This run uses the IHP SG13G2 PDK with a modified .lib file. The gates' delay, capacitance and power values were changed, so the results differ from those of the original IHP SG13G2. The other PDK files (.lef, .gds, wire RC) are unchanged.

===== src/rtl/sram_arb_pkg.sv =====
// sram_arb_pkg: shared state type and width helpers for sram_rr_arbiter.
// Imported by the arbiter top and its round-robin picker.
package sram_arb_pkg;

    typedef enum logic [0:0] {
        ST_INIT,
        ST_RUN
    } state_e;

    localparam int DEF_WIDTH = 8;
    localparam int DEF_DEPTH = 2048;
    localparam int DEF_NREQ  = 4;

    // Index width that never collapses to zero bits.
    function automatic int idx_w(input int n);
        return (n > 1) ? $clog2(n) : 1;
    endfunction

endpackage


===== src/rtl/rr_pick.sv =====
// rr_pick: combinational round-robin priority encoder.
// Scans i_req upward from i_ptr with wrap-around; lowest offset wins.
module rr_pick
    import sram_arb_pkg::*;
#(
    parameter int NREQ = DEF_NREQ,
    parameter int IW   = idx_w(NREQ)
) (
    input  logic [NREQ-1:0] i_req,
    input  logic [IW-1:0]   i_ptr,
    output logic [NREQ-1:0] o_gnt,
    output logic [IW-1:0]   o_idx,
    output logic            o_any
);

    logic [IW:0]   w_sum;
    logic [IW-1:0] w_sel;

    // Walk from the farthest offset down so the nearest hit is kept.
    always_comb begin
        o_gnt = '0;
        o_idx = '0;
        o_any = 1'b0;
        w_sum = '0;
        w_sel = '0;
        for (int k = NREQ - 1; k >= 0; k--) begin
            w_sum = {1'b0, i_ptr} + (IW + 1)'(k);
            if (w_sum >= (IW + 1)'(NREQ)) begin
                w_sum = w_sum - (IW + 1)'(NREQ);
            end
            w_sel = w_sum[IW-1:0];
            if (i_req[w_sel]) begin
                o_idx = w_sel;
                o_any = 1'b1;
            end
        end
        if (o_any) begin
            o_gnt[o_idx] = 1'b1;
        end
    end

endmodule


===== src/rtl/sram_rr_arbiter.sv =====
// sram_rr_arbiter: round-robin sharing of one single-port SRAM by NREQ requesters.
// Define SRAM_ARB_INIT_CLEAR_EN to build the post-reset zeroing sweep (INIT).
module sram_rr_arbiter
    import sram_arb_pkg::*;
#(
    parameter int  WIDTH = DEF_WIDTH,
    parameter int  DEPTH = DEF_DEPTH,
    parameter int  NREQ  = DEF_NREQ,
    localparam int AW    = idx_w(DEPTH),
    localparam int IW    = idx_w(NREQ)
) (
    input  logic                  clk,
    input  logic                  rst_n,
    input  logic [NREQ-1:0]       req_valid,
    output logic [NREQ-1:0]       req_ready,
    input  logic [NREQ-1:0]       req_we,
    input  logic [NREQ*AW-1:0]    req_addr,
    input  logic [NREQ*WIDTH-1:0] req_wdata,
    output logic                  rsp_valid,
    output logic [IW-1:0]         rsp_id,
    output logic [WIDTH-1:0]      rsp_rdata,
    output logic [AW-1:0]         sram_addr,
    output logic                  sram_rd_o_wr,
    output logic [WIDTH-1:0]      sram_wdata,
    input  logic [WIDTH-1:0]      sram_rdata,
    output logic                  init_done
);

    logic [NREQ-1:0] w_gnt;
    logic [IW-1:0]   w_idx;
    logic            w_any;
    logic            w_init;
    logic            w_run;
    logic            w_xfer;
    logic            w_rd;
    logic [IW-1:0]   w_ptr_nxt;
    logic [AW-1:0]   w_clr_addr;

    logic [IW-1:0]   r_ptr;
    logic            r_rsp_valid;
    logic [IW-1:0]   r_rsp_id;

`ifdef SRAM_ARB_INIT_CLEAR_EN
    state_e        r_state;
    state_e        w_state_nxt;
    logic [AW-1:0] r_clr;

    always_ff @(posedge clk) begin
        if (!rst_n) begin
            r_state <= ST_INIT;
            r_clr   <= '0;
        end else begin
            r_state <= w_state_nxt;
            if (r_state == ST_INIT) begin
                r_clr <= r_clr + 1'b1;
            end
        end
    end

    always_comb begin
        w_state_nxt = r_state;
        if (r_state == ST_INIT && r_clr == AW'(DEPTH - 1)) begin
            w_state_nxt = ST_RUN;
        end
    end

    assign w_init     = rst_n && (r_state == ST_INIT);
    assign w_run      = rst_n && (r_state == ST_RUN);
    assign w_clr_addr = r_clr;
    assign init_done  = rst_n && (r_state == ST_RUN);
`else
    assign w_init     = 1'b0;
    assign w_run      = rst_n;
    assign w_clr_addr = '0;
    assign init_done  = 1'b1;
`endif

    rr_pick #(
        .NREQ (NREQ),
        .IW   (IW)
    ) u_pick (
        .i_req (req_valid),
        .i_ptr (r_ptr),
        .o_gnt (w_gnt),
        .o_idx (w_idx),
        .o_any (w_any)
    );

    assign w_xfer    = w_run && w_any;
    assign w_rd      = w_xfer && !req_we[w_idx];
    assign w_ptr_nxt = (w_idx == IW'(NREQ - 1)) ? '0 : w_idx + 1'b1;

    // Outputs are gated by rst_n so the port is quiet during reset.
    always_comb begin
        req_ready    = '0;
        sram_addr    = '0;
        sram_rd_o_wr = 1'b0;
        sram_wdata   = '0;
        if (w_init) begin
            sram_addr    = w_clr_addr;
            sram_rd_o_wr = 1'b1;
        end else if (w_xfer) begin
            req_ready    = w_gnt;
            sram_addr    = req_addr[w_idx*AW +: AW];
            sram_rd_o_wr = req_we[w_idx];
            sram_wdata   = req_wdata[w_idx*WIDTH +: WIDTH];
        end
    end

    always_ff @(posedge clk) begin
        if (!rst_n) begin
            r_ptr       <= '0;
            r_rsp_valid <= 1'b0;
            r_rsp_id    <= '0;
        end else begin
            r_rsp_valid <= w_rd;
            if (w_xfer) begin
                r_ptr <= w_ptr_nxt;
            end
            if (w_rd) begin
                r_rsp_id <= w_idx;
            end
        end
    end

    assign rsp_valid = r_rsp_valid && rst_n;
    assign rsp_id    = r_rsp_id;
    assign rsp_rdata = sram_rdata;

endmodule

===== config.mk =====
export PLATFORM = ihp-sg13g2
export DESIGN_NAME = sram_rr_arbiter
export DESIGN_NICKNAME = d
export VERILOG_FILES = /design/src/rtl/sram_arb_pkg.sv /design/src/rtl/rr_pick.sv /design/src/rtl/sram_rr_arbiter.sv
export SDC_FILE = /design/constraint.sdc
export NUM_CORES = 1
export LEC_CHECK = 0
export BUFFER_PORTS_ARGS = -buffer_cell sg13g2_buf_2
export CORE_AREA = 17 17 88 91
export CTS_BUF_LIST = sg13g2_buf_16
export DETAILED_ROUTE_END_ITERATION = 7
export DIE_AREA = 0 0 105 108
export GPL_TIMING_DRIVEN = 1
export HOLD_SLACK_MARGIN = 0.08
export LIB_FILES = /design/modified/sg13g2_stdcell_typ_1p20V_25C.lib
export PLACE_DENSITY = 0.85
export SLEW_MARGIN = 20
export SYNTH_ARGS = -nofsm -noshare
export SYNTH_HDL_FRONTEND = slang
export SYNTH_SLANG_ARGS = --single-unit
export TNS_END_PERCENT = 20

===== constraint.sdc =====
create_clock -name clk -period 1.4 [get_ports clk]
set_input_delay 0.14 -clock clk [delete_from_list [all_inputs] [get_ports clk]]
set_output_delay 0.14 -clock clk [all_outputs]
set_load 0.02 [all_outputs]

===== ihp-sg13g2_excerpts/config.mk =====
# Excerpt of ihp-sg13g2/config.mk
# The design's config.mk overrides what is set with ?=.
export DONT_USE_CELLS += \
sg13g2_lgcp_1 \
sg13g2_sighold \
sg13g2_slgcp_1 \
sg13g2_dfrbp_2
export MIN_ROUTING_LAYER    ?= Metal2
export MAX_ROUTING_LAYER    ?= Metal5

===== ihp-sg13g2_excerpts/tech.lef =====
# Excerpt of ihp-sg13g2/lef/sg13g2_tech.lef
LAYER Metal1
  TYPE ROUTING ;
  DIRECTION HORIZONTAL ;
  PITCH 0.42 ;
  WIDTH 0.16 ;
END Metal1
LAYER Metal2
  TYPE ROUTING ;
  DIRECTION VERTICAL ;
  PITCH 0.48 ;
  WIDTH 0.20 ;
END Metal2
LAYER Metal3
  TYPE ROUTING ;
  DIRECTION HORIZONTAL ;
  PITCH 0.42 ;
  WIDTH 0.20 ;
END Metal3
LAYER Metal4
  TYPE ROUTING ;
  DIRECTION VERTICAL ;
  PITCH 0.48 ;
  WIDTH 0.20 ;
END Metal4
LAYER Metal5
  TYPE ROUTING ;
  DIRECTION HORIZONTAL ;
  PITCH 0.42 ;
  WIDTH 0.20 ;
END Metal5
# Excerpt of ihp-sg13g2/lef/sg13g2_stdcell.lef
SITE CoreSite
  CLASS CORE ;
  SIZE 0.48 BY 3.78 ;
END CoreSite

===== ihp-sg13g2_excerpts/setRC.tcl =====
# Excerpt of ihp-sg13g2/setRC.tcl
# Resistance in kohm and capacitance in pF, per um of wire. Final timing uses extracted values instead.
set_layer_rc -layer Metal2 -resistance 2.53519E-03 -capacitance 1.69121E-04
set_layer_rc -layer Metal3 -resistance 1.54329E-03 -capacitance 1.82832E-04
set_layer_rc -layer Metal4 -resistance 6.31424E-04 -capacitance 1.66454E-04
set_layer_rc -layer Metal5 -resistance 6.84051E-04 -capacitance 8.57431E-05
set_wire_rc -signal -resistance 2.07259E-03 -capacitance 1.73072E-04
set_wire_rc -clock -resistance 2.48603E-03 -capacitance 1.44812E-04

===== ihp-sg13g2_excerpts/modified/cells.lib =====
/* Modified .lib (not the original IHP SG13G2 values) */
/* Excerpt of the modified library that the flow read. Cells: for some kinds of gate, the type with
   the most total area after synthesis (run 1). Some cells of the worst setup path after synthesis
   (run 1) are included. Some of that path's arcs have their delay table, with only the index points
   near the path's slews and loads. Where several tables fit an arc's edges, the slowest sets its
   delay; tables that set no delay on this path are left out. The other tables are samples, cut to
   their first index points. Everything else is left out. */
/* /design/modified/sg13g2_stdcell_typ_1p20V_25C.lib (modified) */
library (sg13g2_stdcell_typ_1p20V_25C) {
  delay_model : table_lookup;
  capacitive_load_unit (1,pf);
  leakage_power_unit : "1pW";
  time_unit : "1ns";
  voltage_unit : "1V";
  nom_voltage : 1.2;
  power_lut_template (POWER_7x7ds1) {
    variable_1 : input_transition_time;
    variable_2 : total_output_net_capacitance;
  }
  lu_table_template (TIMING_DELAY_7x7ds1) {
    variable_1 : input_net_transition;
    variable_2 : total_output_net_capacitance;
  }
  power_lut_template (passive_POWER_7x1ds1) {
    variable_1 : input_transition_time;
  }
  cell (sg13g2_a21oi_1) {
    area : 9.072;
    cell_leakage_power : 111.043;
    pin (Y) {
      direction : "output";
      function : "!((A1*A2)+B1)";
      max_capacitance : 0.3;
      timing () {
        related_pin : "A1";
        timing_sense : negative_unate;
        timing_type : combinational;
        cell_rise (TIMING_DELAY_7x7ds1) {
          index_1 ("0.0186, 0.0966, 0.174");
          index_2 ("0.001, 0.0234, 0.039");
          values ( \
            "0.0417501, 0.159046, 0.239175", \
            "0.0646565, 0.187934, 0.268441", \
            "0.0771956, 0.212222, 0.293753" \
          );
        }
      }
    }
    pin (A1) {
      direction : "input";
      capacitance : 0.00316462;
      rise_capacitance : 0.00313522;
      fall_capacitance : 0.00319402;
    }
    pin (A2) {
      direction : "input";
      capacitance : 0.00320196;
      rise_capacitance : 0.00325061;
      fall_capacitance : 0.00315332;
    }
    pin (B1) {
      direction : "input";
      capacitance : 0.0030222;
      rise_capacitance : 0.00309624;
      fall_capacitance : 0.00294818;
    }
  }
  cell (sg13g2_and2_1) {
    area : 9.072;
    cell_leakage_power : 121.097;
    pin (X) {
      direction : "output";
      function : "(A*B)";
      max_capacitance : 0.3;
      timing () {
        related_pin : "A";
        timing_sense : positive_unate;
        timing_type : combinational;
        cell_rise (TIMING_DELAY_7x7ds1) {
          index_1 ("0.0186, 0.0966, 0.174");
          index_2 ("0.001, 0.0234, 0.039");
          values ( \
            "0.0643086, 0.13103, 0.173421", \
            "0.0955326, 0.163198, 0.205516", \
            "0.116023, 0.184489, 0.227027" \
          );
        }
      }
    }
    pin (A) {
      direction : "input";
      capacitance : 0.00261884;
      rise_capacitance : 0.0026207;
      fall_capacitance : 0.00261696;
    }
    pin (B) {
      direction : "input";
      capacitance : 0.0026122;
      rise_capacitance : 0.00266718;
      fall_capacitance : 0.00255722;
    }
  }
  cell (sg13g2_buf_16) {
    area : 45.36;
    cell_leakage_power : 1302.27;
    pin (X) {
      direction : "output";
      function : "A";
      max_capacitance : 4.8;
      timing () {
        related_pin : "A";
        timing_sense : positive_unate;
        timing_type : combinational;
        cell_fall (TIMING_DELAY_7x7ds1) {
          index_1 ("0.0186, 0.0966, 0.174");
          index_2 ("0.001, 0.3744");
          values ( \
            "0.0751163, 0.154176", \
            "0.119187, 0.199787", \
            "0.148448, 0.231478" \
          );
        }
      }
    }
    pin (A) {
      direction : "input";
      capacitance : 0.0126169;
      rise_capacitance : 0.0128285;
      fall_capacitance : 0.0124054;
    }
  }
  cell (sg13g2_dfrbpq_1) {
    area : 48.9888;
    cell_leakage_power : 484.99;
    pin (Q) {
      direction : "output";
      function : "IQ";
      max_capacitance : 0.3;
      timing () {
        related_pin : "CLK";
        timing_sense : non_unate;
        timing_type : rising_edge;
        cell_fall (TIMING_DELAY_7x7ds1) {
          index_1 ("0.0186, 0.0966");
          index_2 ("0.001, 0.0234");
          values ( \
            "0.172799, 0.234212", \
            "0.214921, 0.276475" \
          );
        }
      }
    }
    pin (CLK) {
      direction : "input";
      capacitance : 0.0025758;
      rise_capacitance : 0.0027615;
      fall_capacitance : 0.00235916;
      internal_power () {
        rise_power (passive_POWER_7x1ds1) {
          index_1 ("0.0186, 0.0966, 0.174");
          values ( \
            "0.0165702, 0.0159907, 0.0160303" \
          );
        }
      }
    }
    pin (D) {
      direction : "input";
      capacitance : 0.00132025;
      rise_capacitance : 0.00131086;
      fall_capacitance : 0.00132964;
    }
    pin (RESET_B) {
      direction : "input";
      capacitance : 0.00473059;
      rise_capacitance : 0.00473983;
      fall_capacitance : 0.00472289;
    }
    ff (IQ,IQN) {
      clear : "RESET_B'";
      clocked_on : "CLK";
      next_state : "D";
    }
  }
  cell (sg13g2_inv_1) {
    area : 5.4432;
    cell_leakage_power : 82.5342;
    pin (Y) {
      direction : "output";
      function : "!(A)";
      max_capacitance : 0.3;
      timing () {
        related_pin : "A";
        timing_sense : negative_unate;
        timing_type : combinational;
        cell_rise (TIMING_DELAY_7x7ds1) {
          index_1 ("0.0186, 0.0966");
          index_2 ("0.001, 0.0234, 0.039");
          values ( \
            "0.0146009, 0.0602768, 0.0909773", \
            "0.0282817, 0.0904391, 0.122363" \
          );
        }
      }
    }
    pin (A) {
      direction : "input";
      capacitance : 0.00235131;
      rise_capacitance : 0.00239374;
      fall_capacitance : 0.00230888;
    }
  }
  cell (sg13g2_mux4_1) {
    area : 38.1024;
    cell_leakage_power : 344.082;
    pin (X) {
      direction : "output";
      function : "(A0*(!S0*!S1))+(A1*(S0*!S1))+(A2*(!S0*S1))+(A3*(S0*S1))";
      max_capacitance : 0.3;
      timing () {
        related_pin : "S0";
        timing_sense : negative_unate;
        timing_type : combinational;
        when : "(A2 * !A3 * S1)";
        cell_rise (TIMING_DELAY_7x7ds1) {
          index_1 ("0.0186, 0.0966, 0.174");
          index_2 ("0.001, 0.0234");
          values ( \
            "0.174021, 0.253838", \
            "0.210949, 0.291089", \
            "0.235855, 0.315585" \
          );
        }
      }
      internal_power () {
        related_pin : "S1";
        rise_power (POWER_7x7ds1) {
          index_1 ("0.0186, 0.0966, 0.174");
          index_2 ("0.001, 0.0234");
          values ( \
            "0.00974178, 0.0101337", \
            "0.0101261, 0.0106009", \
            "0.0104824, 0.0108415" \
          );
        }
      }
    }
    pin (A0) {
      direction : "input";
      capacitance : 0.00272675;
      rise_capacitance : 0.00276936;
      fall_capacitance : 0.00268414;
    }
    pin (A1) {
      direction : "input";
      capacitance : 0.00270455;
      rise_capacitance : 0.00274454;
      fall_capacitance : 0.00266456;
    }
    pin (A2) {
      direction : "input";
      capacitance : 0.00272543;
      rise_capacitance : 0.00276634;
      fall_capacitance : 0.00268451;
    }
    pin (A3) {
      direction : "input";
      capacitance : 0.00278595;
      rise_capacitance : 0.00282572;
      fall_capacitance : 0.00274618;
    }
    pin (S0) {
      direction : "input";
      capacitance : 0.0080838;
      rise_capacitance : 0.00963405;
      fall_capacitance : 0.00653356;
    }
    pin (S1) {
      direction : "input";
      capacitance : 0.00491769;
      rise_capacitance : 0.00497183;
      fall_capacitance : 0.00486354;
    }
  }
  cell (sg13g2_nand2_2) {
    area : 10.8864;
    cell_leakage_power : 154.171;
    pin (Y) {
      direction : "output";
      function : "!(A*B)";
      max_capacitance : 0.6;
      timing () {
        related_pin : "A";
        timing_sense : negative_unate;
        timing_type : combinational;
        cell_fall (TIMING_DELAY_7x7ds1) {
          index_1 ("0.0186, 0.0966");
          index_2 ("0.001, 0.0468, 0.078");
          values ( \
            "0.0308125, 0.142621, 0.216433", \
            "0.0540173, 0.188572, 0.263282" \
          );
        }
      }
    }
    pin (A) {
      direction : "input";
      capacitance : 0.0041378;
      rise_capacitance : 0.00420632;
      fall_capacitance : 0.00406928;
    }
    pin (B) {
      direction : "input";
      capacitance : 0.00422772;
      rise_capacitance : 0.00440471;
      fall_capacitance : 0.00405072;
    }
  }
  cell (sg13g2_nor2b_1) {
    area : 9.072;
    cell_leakage_power : 164.125;
    pin (Y) {
      direction : "output";
      function : "!(A+!B_N)";
      max_capacitance : 0.3;
      timing () {
        related_pin : "A";
        timing_sense : negative_unate;
        timing_type : combinational;
        cell_rise (TIMING_DELAY_7x7ds1) {
          index_1 ("0.0186, 0.0966");
          index_2 ("0.001, 0.0234, 0.039");
          values ( \
            "0.0423864, 0.201706, 0.309907", \
            "0.0699049, 0.244032, 0.352372" \
          );
        }
      }
      internal_power () {
        related_pin : "B_N";
        rise_power (POWER_7x7ds1) {
          index_1 ("0.0186, 0.0966, 0.174");
          index_2 ("0.001, 0.0234");
          values ( \
            "0.00536998, 0.00557584", \
            "0.00524736, 0.00551086", \
            "0.00520632, 0.00544833" \
          );
        }
      }
    }
    pin (A) {
      direction : "input";
      capacitance : 0.00263113;
      rise_capacitance : 0.00269764;
      fall_capacitance : 0.00256462;
    }
    pin (B_N) {
      direction : "input";
      capacitance : 0.00203934;
      rise_capacitance : 0.00206652;
      fall_capacitance : 0.00201217;
    }
  }
  cell (sg13g2_o21ai_1) {
    area : 9.072;
    cell_leakage_power : 119.042;
    pin (Y) {
      direction : "output";
      function : "!((A1+A2)*B1)";
      max_capacitance : 0.3;
      timing () {
        related_pin : "A1";
        timing_sense : negative_unate;
        timing_type : combinational;
        cell_rise (TIMING_DELAY_7x7ds1) {
          index_1 ("0.0186, 0.0966");
          index_2 ("0.001, 0.0234, 0.039");
          values ( \
            "0.0521364, 0.174429, 0.258168", \
            "0.0743717, 0.199705, 0.283664" \
          );
        }
      }
    }
    pin (A1) {
      direction : "input";
      capacitance : 0.00269724;
      rise_capacitance : 0.00277134;
      fall_capacitance : 0.00262314;
    }
    pin (A2) {
      direction : "input";
      capacitance : 0.00267248;
      rise_capacitance : 0.00282203;
      fall_capacitance : 0.00252293;
    }
    pin (B1) {
      direction : "input";
      capacitance : 0.0025677;
      rise_capacitance : 0.0026397;
      fall_capacitance : 0.00249571;
    }
  }
  cell (sg13g2_or4_1) {
    area : 14.5152;
    cell_leakage_power : 148.931;
    pin (X) {
      direction : "output";
      function : "(A+B+C+D)";
      max_capacitance : 0.3;
      timing () {
        related_pin : "C";
        timing_sense : positive_unate;
        timing_type : combinational;
        cell_rise (TIMING_DELAY_7x7ds1) {
          index_1 ("0.0186, 0.0966, 0.174");
          index_2 ("0.001, 0.0234, 0.039");
          values ( \
            "0.0512027, 0.105502, 0.140874", \
            "0.0832429, 0.138104, 0.173491", \
            "0.104452, 0.160346, 0.195679" \
          );
        }
      }
    }
    pin (A) {
      direction : "input";
      capacitance : 0.00256197;
      rise_capacitance : 0.00257501;
      fall_capacitance : 0.00254893;
    }
    pin (B) {
      direction : "input";
      capacitance : 0.00247218;
      rise_capacitance : 0.00250693;
      fall_capacitance : 0.00243744;
    }
    pin (C) {
      direction : "input";
      capacitance : 0.00243975;
      rise_capacitance : 0.00249022;
      fall_capacitance : 0.00238929;
    }
    pin (D) {
      direction : "input";
      capacitance : 0.00235847;
      rise_capacitance : 0.0024617;
      fall_capacitance : 0.00225523;
    }
  }
  cell (sg13g2_tiehi) {
    area : 7.2576;
    cell_leakage_power : 40.6463;
    pin (L_HI) {
      direction : "output";
      function : "1";
    }
  }
  cell (sg13g2_xnor2_1) {
    area : 14.5152;
    cell_leakage_power : 255.145;
    pin (Y) {
      direction : "output";
      function : "!(A^B)";
      max_capacitance : 0.3;
      timing () {
        related_pin : "A";
        timing_sense : non_unate;
        timing_type : combinational;
        cell_rise (TIMING_DELAY_7x7ds1) {
          index_1 ("0.0186, 0.0966, 0.174");
          index_2 ("0.001, 0.0234, 0.039");
          values ( \
            "0.0407971, 0.139811, 0.20726", \
            "0.0614534, 0.163937, 0.231659", \
            "0.0742854, 0.184775, 0.253082" \
          );
        }
      }
    }
    pin (A) {
      direction : "input";
      capacitance : 0.00612775;
      rise_capacitance : 0.00616393;
      fall_capacitance : 0.00609157;
    }
    pin (B) {
      direction : "input";
      capacitance : 0.00554626;
      rise_capacitance : 0.00556947;
      fall_capacitance : 0.00552304;
    }
  }
}

The following results are with the modified .lib, not the original.
==> After elaboration in Yosys (flattened, before gate mapping) <==
Index checks and enable logic that the tools add are counted.
{ "classes": {"shifts": 2, "n_eq_ne": 1, "n_bitwise": 0, "div_mod_pow": 0, "mul": 1, "reduce_logical": 5, "add_sub_neg": 8, "n_lt_le_gt_ge": 10, "mux": 30} }
{ "op_table": {"columns": ["cell", "count"], "rows": [
  ["$shiftx 44x7->11", 1],
  ["$shiftx 32x6->8", 1],
  ["$mux 2", 9],
  ["$lt 2x3->1 const B", 5],
  ["$mux 1", 11],
  ["$mux 11", 1],
  ["$bmux 1 s2", 5],
  ["$ge 3x3->1 const B", 3],
  ["$mux 4", 2],
  ["$mux 8", 1],
  ["$sub 2x1->2 const B", 4],
  ["$add 2x2->3 const B", 2],
  ["$mul 2x4->6 const B", 1],
  ["$logic_and 1x1->1", 4],
  ["$add 2x1->3 const B", 1],
  ["$ge 2x3->1 const B", 1],
  ["$add 2x1->2 const B", 1],
  ["$demux 1 s2", 1],
  ["$eq 2x2->1 const B", 1],
  ["$ge 2x1->1 const B", 1],
  ["$logic_not 1->1", 1]
]} }
{ "totals": {"rom_bits": 0, "out_inout_bits": 36, "wordCells": 60, "n_memories": 0, "mem_bits_rw": 0, "latch_bits": 0, "input_bits": 94, "ff_bits": 5} }

==> Longest topological paths before layout <==
Gate-level depths: netlist (run 1).
{ "logic_depth": {"ltp_word": 15, "ltp_mapped": 8, "mapped_depth_nobuf": 6} }

==> By module <==
Synthesis (run 1) repeated with hierarchy kept, for this count alone.
{ "hier_totals": {"hier_cells": 125, "area_unflattened_um2": 2072.0} }
{ "by_module_without_submodules": {"columns": ["mod", "n_inst", "area_each_um2", "cells_per_inst", "seq_area_each_um2"], "rows": [
  ["sram_rr_arbiter", 1, 1660.2, 90, 244.9],
  ["rr_pick", 1, 411.9, 35, 0.0]
]} }

==> Worst setup path before layout (run 1) <==
No wires, ideal clock.
{ "synth_path": {"path_type": "register -> output", "startpoint": "register r_ptr[0]", "endpoint": "output sram_addr[0]", "path_buffers": 2, "stages_incl_launch_ff": 8, "arrival_time_ps": 1070, "setup_slack_ps": 190, "required_ps": 1260, "path_cell_list": "dfrbpq_1 -> nor2b_1 -> or4_1 -> nand2_2 -> buf_16 -> buf_16 -> mux4_1 -> nor2b_1"} }
{ "synth_between": {"elab_chain_len": 12, "word_cells_on_any_way": 35, "classes_between": "add/sub (7); mul (1); order compare (4); shift (1); mux (21); reduce/logical (1)"} }
{ "synth_lines": {"columns": ["item", "line", "text"], "rows": [
  ["start, declared", "sram_rr_arbiter.sv:39", "logic [IW-1:0] r_ptr;"],
  ["start signal, assigned", "sram_rr_arbiter.sv:118", "r_ptr <= w_ptr_nxt;"],
  ["$add 2x2->3", "rr_pick.sv:27", "w_sum = {1'b0, i_ptr} + (IW + 1)'(k);"],
  ["$ge 3x3->1 / $sub 2x1->2 (equally long branches)", "rr_pick.sv:28, rr_pick.sv:29", null],
  ["$mux 2", "rr_pick.sv:28", "if (w_sum >= (IW + 1)'(NREQ)) begin"],
  ["$bmux 1 s2", "rr_pick.sv:32", "if (i_req[w_sel]) begin"],
  ["$mux 1 (implied by the code)", "rr_pick.sv:32", null],
  ["$mux 2 (4 in series)", "rr_pick.sv:32", null],
  ["$mul 2x4->6", "sram_rr_arbiter.sv:104", "sram_addr = req_addr[w_idx*AW +: AW];"],
  ["$shiftx 44x7->11", "sram_rr_arbiter.sv:104", null],
  ["$mux 11 *", "sram_rr_arbiter.sv:102", "end else if (w_xfer) begin"],
  ["end, declared", "sram_rr_arbiter.sv:22", "output logic [AW-1:0] sram_addr,"]
]} }
Mark *: on every way between the ends. The rest lies on a longest branch, timed or not. The select of a mux whose other input is x is not followed.

==> Worst setup path after layout (run 1) <==
{ "layout_path": {"startpoint": "register r_ptr[0]", "endpoint": "output sram_addr[2]"} }
The elaborated chain is that of the path after synthesis.

==> Use of the excerpt's cells after synthesis (run 1) <==
{ "synth_cells_by_type": {"columns": ["lib_cell", "count", "area_um2"], "rows": [
  ["mux4_1", 19, 723.9],
  ["dfrbpq_1", 5, 244.9],
  ["nor2b_1", 26, 235.9],
  ["buf_16", 3, 136.1],
  ["or4_1", 4, 58.1],
  ["a21oi_1", 3, 27.2],
  ["and2_1", 3, 27.2],
  ["o21ai_1", 3, 27.2],
  ["inv_1", 4, 21.8],
  ["xnor2_1", 1, 14.5],
  ["nand2_2", 1, 10.9],
  ["tiehi", 1, 7.3],
  ["types not in the excerpt (12)", 34, 306.6],
  ["total", 107, 1841.5]
]} }

==> Worst setup path after synthesis (run 1), arc by arc <==
No wires, ideal clock.
{ "synth_launch": {"path_type": "register -> output", "launch_clock_arrival_ns": 0.0000} }
{ "synth_arcs": {"columns": ["lib_cell", "arc", "edges", "input_transition_ns", "fanout", "load_cap_pF", "arc_delay_ns", "out_arrival_ns"], "rows": [
  ["dfrbpq_1", "CLK->Q", "rise->fall", 0.0000, 4, 0.0101, 0.1876, 0.1876],
  ["nor2b_1", "A->Y", "fall->rise", 0.0453, 2, 0.0048, 0.0798, 0.2674],
  ["or4_1", "C->X", "rise->rise", 0.0758, 5, 0.0152, 0.1094, 0.3768],
  ["nand2_2", "A->Y", "rise->fall", 0.0600, 1, 0.0124, 0.0740, 0.4508],
  ["buf_16", "A->X", "fall->fall", 0.0614, 7, 0.0538, 0.1106, 0.5614],
  ["buf_16", "A->X", "fall->fall", 0.0325, 10, 0.0653, 0.0967, 0.6581],
  ["mux4_1", "S0->X", "fall->rise", 0.0339, 1, 0.0021, 0.1851, 0.8432],
  ["nor2b_1", "B_N->Y", "rise->rise", 0.0315, 1, 0.0200, 0.2266, 1.0698]
]} }
{ "synth_path_end": {"arrival_time_ns": 1.0698, "required_ns": 1.2600, "setup_slack_ns": 0.1902} }

The following results are with the modified .lib, not the original.
==> results.cfg, run 1 <==
[status]
status = finished, violations left
violations = setup timing

[synth]
synth_xor_area_share_pct = 0.7882
syn_area_per_cell_um2 = 17.21
synth-main-ff-cell = dfrbpq_1
yosys.area_share.simple_pct = 25.03
muxShareOfSynthArea_pct = 40.30
syn_area_um2 = 1842
synthCells = 107
yosys_warnings = 1
synth_cell_type_count = 24
synth_seq_area_share_pct = 13.30
synth_comb_area_leader = multiplexers
ys_ff_latch = 5
synth_compound_area_share_pct = 5.513

[global_route]
grt_antenna_before_repair = 0
use_metal4_pct = 0.2467
grt_first_pass_wirelength_mm = 9.972
grt_max_degree = 9
grt_util_metal3_pct = 11.55
grt.overflow.total = 0
metal2_usage_pct = 22.12
track_usage_pct = 8.199
first_global_vias = 1279
top_usage_layer = Metal2

[floorplanning]
rows = 19
die_h_um = 108
core_area_um2 = 5068
initial_core_util_pct = 36.34
io_pins = 130
die_w_um = 105
nWellTaps = 0
die_area_um2 = 11340

[drt]
drtIter0Drc = 88
num_vias = 1238
wl_metal2_mm = 3.907
drt_pass1_iterations = 4
wl_metal3_mm = 2.815
metal4_length_um = 202
drc = 0
routed_wl_mm = 6.925
routedWlPerCell_um = 29.47
viasPerCell = 5.268
antenna_left = 0

[pwr]
cellPowerDensity_nw_per_um2 = 618.8
p_leak_nw = 118.1
power_mw = 1.988
ir_drop_mv = 3.564

[critical_path]
crit_type = register to primary output
critPathRequiredTime_ns = 1.26
reg2reg_depth = 8
r2r-end = rsp_id[0]$_SDFFE_PN0P_
cp.arrival_ns = 1.29
timing.rr.start = r_ptr[0]$_SDFFE_PN0P_
critPathCaptureType = primary output
crit_fanout = 8
cp-start-kind = register
rrSetupSlack_ns = 0.19

[placement]
gp_congestion = 0.6408
hpwl_mm = 6.073
pre_cts_slack_ns = -0.03573
numPortBuffers = 112

[final_layout]
diodes = 0
nNetsFinal = 330
drive_gt1_share_pct = 57.87
area_growth_pct = 74.48

[cts]
cts_tree = built
clk_path_buf_depth = 2
clock_latency_ns = 0.14
cts_hold_buf = 0
numClockSinks = 5
cts_buffers = 3
clk_pin_slew_ns = 0.02
cts_max_level = 1
cts_root_buf = buf_16

[timing]
setup_violations = 5
timing.slew.headroom_pct = 92.95
hold_viol = 0
min_period_ns = 1.433
slew_violations = 0
tns_ns = -0.06208
fin_skew_ns = 0.00009416
finalCritPeriodShare_pct = 102.4
fin_ws_ns = -0.03320
rsz0062_at_grt = true
drv_fanout = 0
fmax_ghz = 0.6977
tightest_slew_ns = 0.1767

[hold_path]
hold_class = input port to register
min_to = r_ptr[0]$_SDFFE_PN0P_
min_path_cells = 3
hold_start = rst_n

[flow_run]
drv_cap = 0
## worst max-delay path by stage
stage / end / start / cells past startpoint / slack (ns)
6_report: sram_addr[2] / r_ptr[0]$_SDFFE_PN0P_ / 7 / -0.03
5_1_grt: sram_addr[2] / r_ptr[0]$_SDFFE_PN0P_ / 7 / -0.11
4_1_cts: sram_addr[2] / r_ptr[0]$_SDFFE_PN0P_ / 7 / -0.03
3_5_place_dp: sram_addr[0] / req_valid[0] / 8 / -0.04
3_3_place_gp: sram_addr[0] / req_valid[0] / 8 / 0.007
2_1_floorplan: sram_addr[0] / r_ptr[0]$_SDFFE_PN0P_ / 7 / 0.19
## worst max-delay path: stages (launching register included)
cell and delay [ns]:
dfrbpq_2 0.21, nor2b_2 0.07, or4_1 0.08, nand2_2 0.15
buf_8 0.16, mux4_1 0.20, nor2b_1 0.12, buf_2 0.16
## per-layer routing
| layer | share of wire, % | vias to the layer above |
|---|---|---|
| Metal5 | 0 | - |
| Metal4 | 2.9 | 0 |
| Metal3 | 41 | 39 |
| Metal2 | 56 | 539 |
| Metal1 | - | 660 |
## cells in the mapped netlist, types with 2 or more instances
cell type,count,area [um2]
and2_1,3,27.22
nor2_1,7,50.80
and3_1,2,25.40
nor2b_1,26,235.9
mux4_1,19,723.9
a21o_1,2,25.40
inv_1,4,21.77
buf_16,3,136.1
buf_2,2,18.14
a22oi_1,2,21.70
or4_1,4,58.06
o21ai_1,3,27.22
buf_1,11,79.83
nor3_1,3,27.22
a21oi_1,3,27.22
dfrbpq_1,5,244.9
## state kept, by name, summed over array words and instances, names as in the netlist
signal	cells
r_rsp_valid	1
r_ptr	2
rsp_id	2
## per-stage QoR
stage	util [%]	std cells	cell area, um2	hold WS (ns)
2_1_floorplan	-	112	1878	0.2279
5_1_grt	63.41	235	3213	0.2299
4_1_cts	61.83	234	3133	0.2026
6_report	63.41	235	3213	0.2020
3_3_place_gp	55.25	227	2800	0.2801
3_5_place_dp	55.25	227	2800	0.2801
## what timing repair did
item,CTS,global route
setup buffers,3,1
pin swaps,3,0
setup endpoints to repair,20,22
gates resized for setup,25,9
## area by class of cell
class	instances	area, um2
timing repair buffer	136	1413
fill	264	1854
clock inverter	1	5.443
clock buffer	3	136.1
inverter	4	21.77
tie	6	43.55
multi-input combinational	80	1344
sequential	5	248.6
## placed cells by master (no fill, tap or decap), types with 4 or more instances in the layout
master   count
nor2_1       7
or4_1        4
nor2b_2      7
nor2b_1     19
tiehi        6
mux4_1      19
buf_8       14
inv_1        5
buf_2      109
buf_1       13
## where the power goes
group          internal, mW  switching, mW
combinational         0.825          0.343
clock                 0.408         0.0518
sequential            0.350         0.0100
## cells by family (layout without fill, tap and decap cells)
kind of cell,after synthesis,after routing
and+or+nand+nor,49,49
buffers and inverters,21,144
muxes,20,20
AOI/OAI and AO/OA,10,10
DFF,5,5
other,1,6
xor gates and xnor gates,1,1
Note: power is estimated with default switching activity, not from simulation.
==> run 2: changes to the inputs <==
Settings changed: CELL_PAD_IN_SITES_DETAIL_PLACEMENT set to 0, CELL_PAD_IN_SITES_GLOBAL_PLACEMENT set to 2, CORE_AREA 17 17 88 91 to 17 17 88 161, DIE_AREA 0 0 105 108 to 0 0 105 178, PLACE_DENSITY 0.85 to 0.77.
The following results are with the modified .lib, not the original.
==> results.cfg, run 2 (synthesis results as in run 1) <==
[critical_path]
path_cells = nor2b_2, or4_1, nand2_2, buf_8, mux4_1, nor2b_1, buf_2
crit_fanout = 6
crit_buf_inv = 2
critPathCaptureType = primary output
cp.arrival_ns = 1.28
critPathRequiredTime_ns = 1.26
cp-start-kind = register
crit_type = register to primary output
path_delay_family = simple AND/OR/NAND/NOR gates
slowest_stage = dfrbpq_2
cpPeakStageDelay_ns = 0.22

[floorplanning]
core_area_um2 = 9869
die_area_um2 = 18690
die_h_um = 178
die_w_um = 105
rows = 37
nWellTaps = 0
initial_core_util_pct = 18.66
io_pins = 130

[timing]
hold_viol = 0
setup_violations = 13
timing.slew.headroom_pct = 91.80
min_period_ns = 1.418
slew_violations = 0
finalCritPeriodShare_pct = 101.3
fmax_ghz = 0.7053
tns_ns = -0.09016
drv_fanout = 0
timing.hold.ws_ns = 0.2065
fin_ws_ns = -0.01780
fin_skew_ns = 0.0001708
rsz0062_at_grt = true
tightest_slew_ns = 0.2056

[placement]
hpwl_mm = 6.575
numPortBuffers = 112
gp_congestion = 0.5894
postPlaceCellArea_um2 = 2850

[cts]
clk_path_buf_depth = 2
cts_root_buf = buf_16
cts_buffers = 3
cts_tree = built
clock_latency_ns = 0.14
cts_max_level = 1
clk_pin_slew_ns = 0.02
numClockSinks = 5
cts_hold_buf = 0

[status]
violations = setup timing
status = finished, violations left

[hold_path]
hold_class = input port to register

[pwr]
ir_drop_mv = 1.714
p_leak_nw = 313.1
cellPowerDensity_nw_per_um2 = 610.3

[final_layout]
diodes = 0
drive_gt1_share_pct = 58.61
area_growth_pct = 80.20
layout_common_cells = buf_2, buf_1, mux4_1
layout_commonest_cell = buf_2
fill_cells = 714
nNetsFinal = 339
postLayoutCellArea_um2 = 3319

[flow_run]
drv_cap = 0

[drt]
antenna_left = 0
num_vias = 1150
drtIter0Drc = 39
routed_wl_mm = 7.341
drc = 0
drt_pass1_iterations = 4
viasPerCell = 4.713
routedWlPerCell_um = 30.09

[global_route]
grt.overflow.total = 0
grt_first_pass_wirelength_mm = 10.28
grt_antenna_before_repair = 0
track_usage_pct = 5.320
grt_max_degree = 9
first_global_vias = 1273
==> run 2: worst paths after layout <==
check | start | end | slack, ns | cells after the start
worst min register to register | rsp_id[1]$_SDFFE_PN0P_ | rsp_id[1]$_SDFFE_PN0P_ | 0.35 | 2
worst max-delay path | r_ptr[0]$_SDFFE_PN0P_ | sram_wdata[1] | -0.02 | 7
worst min-delay path | rst_n | r_ptr[0]$_SDFFE_PN0P_ | 0.21 | 3
worst max register to register | r_ptr[1]$_SDFFE_PN0P_ | rsp_id[0]$_SDFFE_PN0P_ | 0.11 | 8
==> run 2: power breakdown <==
| part | switching (mW) | internal [mW] |
|---|---|---|
| logic | 0.348 | 0.855 |
| registers | 0.0111 | 0.350 |
| clock network | 0.0534 | 0.409 |
| total | 0.412 | 1.61 |
==> run 2: final cells by class <==
cell class / count / area [um2] / share of cell area, %
multi-input cells: 80 / 1370 / 41.28
inverters: 4 / 21.77 / 0.6561
clock buffers: 3 / 136.1 / 4.101
flip-flops and latches: 5 / 248.6 / 7.490
tie cells: 6 / 43.55 / 1.312
clock inverters: 1 / 5.443 / 0.1640
repair buffers: 145 / 1493 / 45.00
==> run 2: routing by layer <==
metal / track usage, % / routed length [um] / vias up
Metal1: - / - / 677
Metal2: 15.63 / 4802 / 469
Metal3: 6.717 / 2530 / 4
Metal4: 0 / 9 / 0
Metal5: 0 / 0 / -
==> run 2: worst reg2reg max path, stage by stage (launching register included) <==
cell,delay [ns]
dfrbpq_2,0.21
inv_1,0.04
or4_1,0.18
buf_1,0.09
buf_1,0.11
and3_1,0.11
or4_1,0.17
o21ai_1,0.07
mux2_1,0.18
==> run 2: what timing repair did <==
item	CTS	global route
setup buffers	5	2
endpoints found under the setup margin	22	23
gates resized for setup	20	20
pin swaps	3	2
==> run 2: through the flow <==
| step | std cells | util, % | setup WS [ns] | total power [mW] |
|---|---|---|---|---|
| finish | 244 | 33.63 | -0.01780 | 2.025 |
| floorplan | 112 | - | 0.1902 | 1.153 |
| global placement | 233 | 28.88 | 0.01768 | 1.360 |
| CTS | 242 | 31.92 | -0.02787 | 1.937 |
| detailed placement | 233 | 28.88 | 0.001469 | 1.365 |
| global route | 244 | 33.63 | -0.1086 | 2.104 |
==> run 3: changes to the inputs <==
Settings changed: CELL_PAD_IN_SITES_GLOBAL_PLACEMENT 2 to 1, CORE_AREA 17 17 88 161 to 17 17 103 106, DIE_AREA 0 0 105 178 to 0 0 120 123, PLACE_DENSITY 0.77 to 0.79.
The following results are with the modified .lib, not the original.
==> results.cfg, run 3 (synthesis results as in run 1) <==
[status]
status = complete, no violations

[final_layout]
drive_gt1_share_pct = 57.58
fill_cells = 479
diodes = 0
seqCellArea_um2 = 248.6
nNetsFinal = 326
layout_common_cells = buf_2, nor2b_1, mux4_1
layout_commonest_cell = buf_2
multiInputGateArea_um2 = 1335
postLayoutCellArea_um2 = 3070
area_growth_pct = 66.70
final_core_util_pct = 41.33

[timing]
fin_ws_ns = 0.01084
min_period_ns = 1.389
tns_ns = 0
fin_skew_ns = 0.0009034
tightest_slew_ns = 0.1622
setup_violations = 0
fmax_ghz = 0.7199
hold_viol = 0
drv_fanout = 0
timing.slew.headroom_pct = 93.53
slew_violations = 0
rsz0062_at_grt = true
finalCritPeriodShare_pct = 99.23

[critical_path]
critPathCaptureType = primary output
crit_type = register to primary output
critPathRequiredTime_ns = 1.26
cp.arrival_ns = 1.25
cp-start-kind = register
crit_fanout = 6

[drt]
drt_pass1_iterations = 4
wl_metal2_mm = 3.240
metal4_length_um = 5
routedWlPerCell_um = 27.36
drtIter0Drc = 89
num_vias = 1125
wl_metal3_mm = 3.074
drc = 0
viasPerCell = 4.870
routed_wl_mm = 6.320
antenna_left = 0

[cts]
cts_buffers = 3
cts_tree = built
clk_path_buf_depth = 2
clk_pin_slew_ns = 0.02
cts_root_buf = buf_16
clock_latency_ns = 0.14
cts_max_level = 1
numClockSinks = 5

[global_route]
grt.overflow.total = 0
grt_antenna_before_repair = 0
first_global_vias = 1297
grt_first_pass_wirelength_mm = 9.158
track_usage_pct = 5.616
grt_max_degree = 8

[placement]
numPortBuffers = 112
gp_congestion = 0.6064
pre_cts_slack_ns = 0.01929
hpwl_mm = 5.591
postPlaceCellArea_um2 = 2776

[floorplanning]
core_area_um2 = 7428
die_w_um = 120
initial_core_util_pct = 24.79
die_h_um = 123
io_pins = 130
die_area_um2 = 14760
rows = 23
nWellTaps = 0

[pwr]
switching_share_pct = 20.76
ir_drop_mv = 4.658
p_leak_nw = 219.8
power_frac_seq_pct = 19.1
power_mw = 1.890
internal-power_mw = 1.498
p_comb_share_pct = 56.3
p_switching_uw = 392.4
clkPwrFrac_pct = 24.7
cellPowerDensity_nw_per_um2 = 615.8

[hold_path]
hold_class = input port to register

[flow_run]
drv_cap = 0
-- run 3: cell type report --
cell class | count | area share [%]
inverters | 4 | 0.7683
clock inverters | 1 | 0.1773
clock buffers | 3 | 4.433
flip-flops and latches | 5 | 8.097
repair buffers | 132 | 41.61
multi-input cells | 80 | 43.50
tie cells | 6 | 1.418
-- run 3: final timing paths --
kind                          startpoint                     end  slack, ns  cells past startpoint
hold / removal                     rst_n   r_ptr[0]$_SDFFE_PN0P_       0.22                      3
setup reg to reg   r_ptr[0]$_SDFFE_PN0P_  rsp_id[0]$_SDFFE_PN0P_       0.14                      8
hold reg to reg   rsp_id[1]$_SDFFE_PN0P_  rsp_id[1]$_SDFFE_PN0P_       0.33                      2
setup / recovery   r_ptr[1]$_SDFFE_PN0P_           sram_wdata[5]       0.01                      7
-- run 3: what timing repair did --
item	CTS	global route
setup buffers	3	1
endpoints found under the setup margin	20	22
pin swaps	4	2
resized for setup	15	6
hold buffers	0	0
-- run 3: through the flow --
stage / cells / hold slack, ns
2_1_floorplan: 112 / 0.2279
3_3_place_gp: 223 / 0.2801
3_5_place_dp: 223 / 0.2801
4_1_cts: 230 / 0.2235
5_1_grt: 231 / 0.2363
6_report: 231 / 0.2169
-- run 3: power by group through the flow --
stage	logic [mW]	clock network [mW]	registers (mW)
after floorplan	0.793	0	0.360
after global placement	0.964	0	0.358
after detailed placement	0.970	0	0.358
after CTS	1.05	0.470	0.361
after global routing	1.12	0.478	0.363
final	1.06	0.466	0.361
-- run 3: critical path, stage by stage (launching register included) --
cell and delay (ns):
dfrbpq_2 0.22, inv_2 0.03, or4_1 0.18, nand2_2 0.10
buf_8 0.14, mux4_1 0.22, nor2b_1 0.09, buf_2 0.13
-- run 3: metal layers --
metal	vias to the layer above	GRT usage [%]	share of wire (%)
Metal1	650	-	-
Metal2	473	12.65	51
Metal3	2	9.988	49
Metal4	0	0.03094	0.079
Metal5	-	0	0
